$ cat src/rtl/addsub_pkg.sv
// rtl/addsub_pkg.sv - shared widths, word type and opcode constants for adder_subtractor_64
package addsub_pkg;
  localparam int ADDSUB_W  = 64;
  localparam int CLA_GROUP = 4;

  typedef logic [ADDSUB_W-1:0] word_t;

  localparam logic OP_ADD = 1'b0;
  localparam logic OP_SUB = 1'b1;
endpackage

$ cat src/rtl/adder_subtractor_64_cla_group4.sv
// rtl/adder_subtractor_64_cla_group4.sv - 4-bit carry-lookahead group with group propagate/generate
module cla_group4 (
  input  logic [3:0] a,
  input  logic [3:0] b,
  input  logic       cin,
  output logic [3:0] s,
  output logic       cout,
  output logic       pg,
  output logic       gg
);
  logic [3:0] p;
  logic [3:0] g;
  logic [3:1] c;

  always_comb begin
    p = a ^ b;
    g = a & b;
    c[1] = g[0] | (p[0] & cin);
    c[2] = g[1] | (p[1] & g[0]) | (p[1] & p[0] & cin);
    c[3] = g[2] | (p[2] & g[1]) | (p[2] & p[1] & g[0]) | (p[2] & p[1] & p[0] & cin);
    pg   = &p;
    gg   = g[3] | (p[3] & g[2]) | (p[3] & p[2] & g[1]) | (p[3] & p[2] & p[1] & g[0]);
    cout = gg | (pg & cin);
    s    = p ^ {c[3], c[2], c[1], cin};
  end
endmodule

$ cat src/rtl/adder_subtractor_64.sv
// rtl/adder_subtractor_64.sv - registered add/sub with accumulate; flag outputs under ADDSUB_FLAGS_EN
module adder_subtractor_64
  import addsub_pkg::*;
#(
  parameter int WIDTH = ADDSUB_W
) (
  input  logic             CLK,
  input  logic             Reset,
  input  logic             in_valid,
  input  logic             sub,
  input  logic             acc,
  input  logic             clr,
  input  logic [WIDTH-1:0] a,
  input  logic [WIDTH-1:0] b,
  output logic [WIDTH-1:0] out,
  output logic             out_valid
`ifdef ADDSUB_FLAGS_EN
  ,
  output logic             carry_out,
  output logic             overflow,
  output logic             zero
`endif
);
  localparam int NGRP = WIDTH / CLA_GROUP;

  logic [WIDTH-1:0] out_q, out_d;
  logic             out_valid_q, out_valid_d;
  logic [WIDTH-1:0] op_a;
  logic [WIDTH-1:0] b_x;
  logic [WIDTH-1:0] sum;
  logic [NGRP:0]    carry;
  logic [NGRP-1:0]  grp_p;
  logic [NGRP-1:0]  grp_g;

  assign op_a     = acc ? out_q : a;
  assign b_x      = b ^ {WIDTH{sub == OP_SUB}};
  assign carry[0] = sub;

  // Groups ripple: each group's carry-out feeds the next group's carry-in
  for (genvar gi = 0; gi < NGRP; gi++) begin : g_cla
    cla_group4 u_grp (
      .a    (op_a[CLA_GROUP*gi +: CLA_GROUP]),
      .b    (b_x[CLA_GROUP*gi +: CLA_GROUP]),
      .cin  (carry[gi]),
      .s    (sum[CLA_GROUP*gi +: CLA_GROUP]),
      .cout (carry[gi+1]),
      .pg   (grp_p[gi]),
      .gg   (grp_g[gi])
    );
  end

  logic unused_grp_pg;
  assign unused_grp_pg = ^{grp_p, grp_g};

  always_comb begin
    out_d       = out_q;
    out_valid_d = 1'b0;
    if (clr) begin
      out_d = '0;
    end else if (in_valid) begin
      out_d       = sum;
      out_valid_d = 1'b1;
    end
  end

  always_ff @(posedge CLK or negedge Reset) begin
    if (!Reset) begin
      out_q       <= '0;
      out_valid_q <= 1'b0;
    end else begin
      out_q       <= out_d;
      out_valid_q <= out_valid_d;
    end
  end

  assign out       = out_q;
  assign out_valid = out_valid_q;

`ifdef ADDSUB_FLAGS_EN
  logic carry_out_q, carry_out_d;
  logic overflow_q, overflow_d;
  logic zero_q, zero_d;
  logic msb_cin;

  // Carry into the MSB recovered from the MSB sum bit: s = a ^ b ^ cin
  assign msb_cin = op_a[WIDTH-1] ^ b_x[WIDTH-1] ^ sum[WIDTH-1];

  always_comb begin
    carry_out_d = carry_out_q;
    overflow_d  = overflow_q;
    zero_d      = zero_q;
    if (clr) begin
      carry_out_d = 1'b0;
      overflow_d  = 1'b0;
      zero_d      = 1'b0;
    end else if (in_valid) begin
      carry_out_d = carry[NGRP];
      overflow_d  = carry[NGRP] ^ msb_cin;
      zero_d      = (sum == '0);
    end
  end

  always_ff @(posedge CLK or negedge Reset) begin
    if (!Reset) begin
      carry_out_q <= 1'b0;
      overflow_q  <= 1'b0;
      zero_q      <= 1'b0;
    end else begin
      carry_out_q <= carry_out_d;
      overflow_q  <= overflow_d;
      zero_q      <= zero_d;
    end
  end

  assign carry_out = carry_out_q;
  assign overflow  = overflow_q;
  assign zero      = zero_q;
`else
  logic unused_carry_msb;
  assign unused_carry_msb = carry[NGRP];
`endif
endmodule

$ cat config.mk
export PLATFORM = asap7
export DESIGN_NAME = adder_subtractor_64
export DESIGN_NICKNAME = d
export VERILOG_FILES = /design/src/rtl/addsub_pkg.sv /design/src/rtl/adder_subtractor_64_cla_group4.sv /design/src/rtl/adder_subtractor_64.sv
export SDC_FILE = /design/constraint.sdc
export NUM_CORES = 1
export LEC_CHECK = 0
export ABC_AREA = 1
export BUFFER_PORTS_ARGS = -buffer_cell BUFx2_ASAP7_75t_R
export CAP_MARGIN = 10
export CELL_PAD_IN_SITES_DETAIL_PLACEMENT = 1
export CELL_PAD_IN_SITES_GLOBAL_PLACEMENT = 1
export CORE_ASPECT_RATIO = 1.75
export CORE_MARGIN = 1
export CORE_UTILIZATION = 46
export CORNER = WC
export CTS_CLUSTER_SIZE = 40
export DETAILED_ROUTE_END_ITERATION = 8
export HOLD_SLACK_MARGIN = 15.0
export PLACE_DENSITY_LB_ADDON = 0.1
export SETUP_SLACK_MARGIN = 20.0
export SYNTH_ARGS = -nofsm -noshare
export SYNTH_HDL_FRONTEND = slang
export SYNTH_HIERARCHICAL = 1
export SYNTH_MINIMUM_KEEP_SIZE = 0
export SYNTH_SLANG_ARGS = --single-unit
$ cat constraint.sdc
# times in ps, capacitances in fF
create_clock -name CLK -period 3080 [get_ports CLK]
set_clock_uncertainty 15 [all_clocks]
set_input_delay 154 -clock CLK [delete_from_list [all_inputs] [get_ports CLK]]
set_output_delay 154 -clock CLK [all_outputs]
set_load 2 [all_outputs]
==> metrics.cfg <==
[finish]
final_core_occ = 0.535
post-route-cell-area_um2 = 174
final_layout_size_suffix_gt1_frac = 0.438
antenna_cells_inserted = 0
syn2layout_area_growth_pct = 14.1
n_fill_cell = 2494
final_nets = 1631

[cts]
clock_path_buffers = 2
cts_tree = built
cts.hold.buffers_added = 0
clkSinkCount = 65
h-tree-depth = 3
clk_root_buffer_cell = BUFx8_ASAP7_75t_R
worst_setup_hold_path_clk_slew_ps = 23
clk_latency_ps = 79
cts_inserted_buffers = 9
cts_post_setup_buffers_inserted = 0
post_cts.resized_instances = 0

[grt]
via_count_of_the_first_global_routing_pass = 11000
global_route.overflow_total = 0
grt_first_pass_wirelength_um = 5320
total_routing_usage_reported_by_global_routing = 0.101
grt_start_max_net_pins = 56

[detailed_routing]
detailroute.wirelength.m4_um = 238
drtIter0Drc = 118
post-route-drc-count = 0
final_antenna_net_count = 0
wirelength_um = 3310
dr.pass1.iters = 3
routed_via_density = 6.25
route.layer.m2.wl_um = 1130
m3_wirelength_um = 1840
routedWlPerCell_um = 1.99
vias = 10400

[critical_path]
timing.critical_path.mode_cell = NAND3x1_ASAP7_75t_R
crit_slowest_cell = OA21x2_ASAP7_75t_R
setup.worst_path.end_class = register
timing_worst_setup_path_type = in2reg
crit_path_start_kind = primary input
timing.critical_path.slowest_cell_delay_ps = 49
timing.critical_path.fanout_max = 50
data_required_critical_path_ps = 3112
critical_path_arrival_ps = 2908

[timing]
period_minus_slack_ps = 2876
timing.final.crit_share = 0.934
max_freq_mhz = 348
timing_max_transition_violations_final = 0
setup_viol_count_final = 0
worst_pin_slew_ps = 229
slew_headroom = 0.283
rsz0062_at_grt = no
final_hold_violation_count = 0
fin_tns_setup_ps = 0
final_critical_path_setup_slack_ps = 204

[logic_synthesis]
synthesis.area_per_instance_um2 = 0.123
synth_warn = 48
synth_cells = 1242
synth_area_um2 = 153

[worst_hold_path]
holdCritPathClass = in2async

[outcome]
run_status = finished, final reports clean

[pwr]
total_power_uw = 136
power_density_nw_per_um2 = 779
static-leakage-power_uw = 1.63
irDropWorstVdd_uv = 242

[placed_design]
hpwlAfterDp_um = 2680
placed_cell_area_um2 = 172
port-buffer-count = 198
preCtsSetupSlack_ps = 110
gp_routability_congestion = 0.575

[floorplan]
die-height_um = 26.1
std_cell_rows = 88
core_area_um2 = 326
number_of_i_o_pins = 199
chipWidth_um = 15.8
floorplan.initialDensity = 0.469
dieArea_um2 = 412

[run]
drv_cap = 0

power by group:
group	switching, µW	leakage, µW	internal [µW]	total, µW
clock	8.20	0.0468	11.9	20.2
sequential	2.45	0.132	19.0	21.5
combinational	52.0	1.45	40.6	94.0
total	62.6	1.63	71.5	136
critical path: cells and delay by family:
family | cells | cell delay (ps)
and+or+nand+nor | 52 | 1566
buffers and inverters | 17 | 641
AOI/OAI and AO/OA | 17 | 510
path summary, 6_finish.rpt:
path | depth (start not counted) | startpoint | slack, ps | end
worst min register to register | 3 | out[58]$_DFFE_PN0P_ | 107 | out[58]$_DFFE_PN0P_
worst min-delay path | 1 | Reset | 99 | out[47]$_DFFE_PN0P_
min in group CLK | 3 | out[58]$_DFFE_PN0P_ | 107 | out[58]$_DFFE_PN0P_
max in group asynchronous | 2 | Reset | 2755 | out[17]$_DFFE_PN0P_
worst max register to register | 85 | out[0]$_DFFE_PN0P_ | 252 | out[63]$_DFFE_PN0P_
worst max-delay path | 86 | acc | 204 | out[63]$_DFFE_PN0P_
routing by layer:
metal,track usage,up-vias,part of all wire
M1,-,4190,-
M2,0.194,5764,0.34
M3,0.237,343,0.56
M4,0.0259,86,0.072
M5,0.0289,0,0.030
M6,0,0,0
M7,0,-,0
layout make-up:
| class | count | area, µm² | share of cell area |
|---|---|---|---|
| Clock buffer | 14 | 2.41 | 0.0138 |
| Tap cell | 176 | 5.13 | 0.0294 |
| Timing Repair Buffer | 206 | 15.3 | 0.0879 |
| Sequential cell | 65 | 24.6 | 0.141 |
| Multi-Input combinational cell | 940 | 115 | 0.658 |
| Inverter | 194 | 9.23 | 0.0529 |
| Tie cell | 65 | 2.84 | 0.0163 |
| Clock inverter | 1 | 0.0729 | 0.000418 |
stage by stage:
step	hold slack (ps)	instances
2_1_floorplan	111	1306
3_3_place_gp	106	1646
3_5_place_dp	105	1646
4_1_cts	99.9	1661
5_1_grt	99.7	1661
6_report	99.5	1661
sequential cells by signal, indices dropped and copies added (netlist names):
signal and flops:
out_valid 1, out 64
cell usage in the layout (no fill, tap or decap):
cell type and count:
BUFx4_ASAP7_75t_R 1, FAx1_ASAP7_75t_R 16, NAND2x1_ASAP7_75t_R 258, BUFx8_ASAP7_75t_R 11, NAND3x1_ASAP7_75t_R 96, OR2x2_ASAP7_75t_R 15, NOR2x1_ASAP7_75t_R 63, BUFx4f_ASAP7_75t_R 1
NOR2x2_ASAP7_75t_R 17, TIEHIx1_ASAP7_75t_R 65, INVx1_ASAP7_75t_R 161, DFFASRHQNx1_ASAP7_75t_R 65, OA21x2_ASAP7_75t_R 111, XNOR2x2_ASAP7_75t_R 16, BUFx5_ASAP7_75t_R 1, XOR2x2_ASAP7_75t_R 144
BUFx6f_ASAP7_75t_R 2, NAND2x2_ASAP7_75t_R 92, INVx3_ASAP7_75t_R 17, OAI21x1_ASAP7_75t_R 63, AND2x2_ASAP7_75t_R 1, NOR3x1_ASAP7_75t_R 16, AOI21x1_ASAP7_75t_R 32, BUFx10_ASAP7_75t_R 2
INVx2_ASAP7_75t_R 16, BUFx3_ASAP7_75t_R 3, BUFx2_ASAP7_75t_R 199, INVx4_ASAP7_75t_R 1
Note: power is estimated with default switching activity, not from simulation.
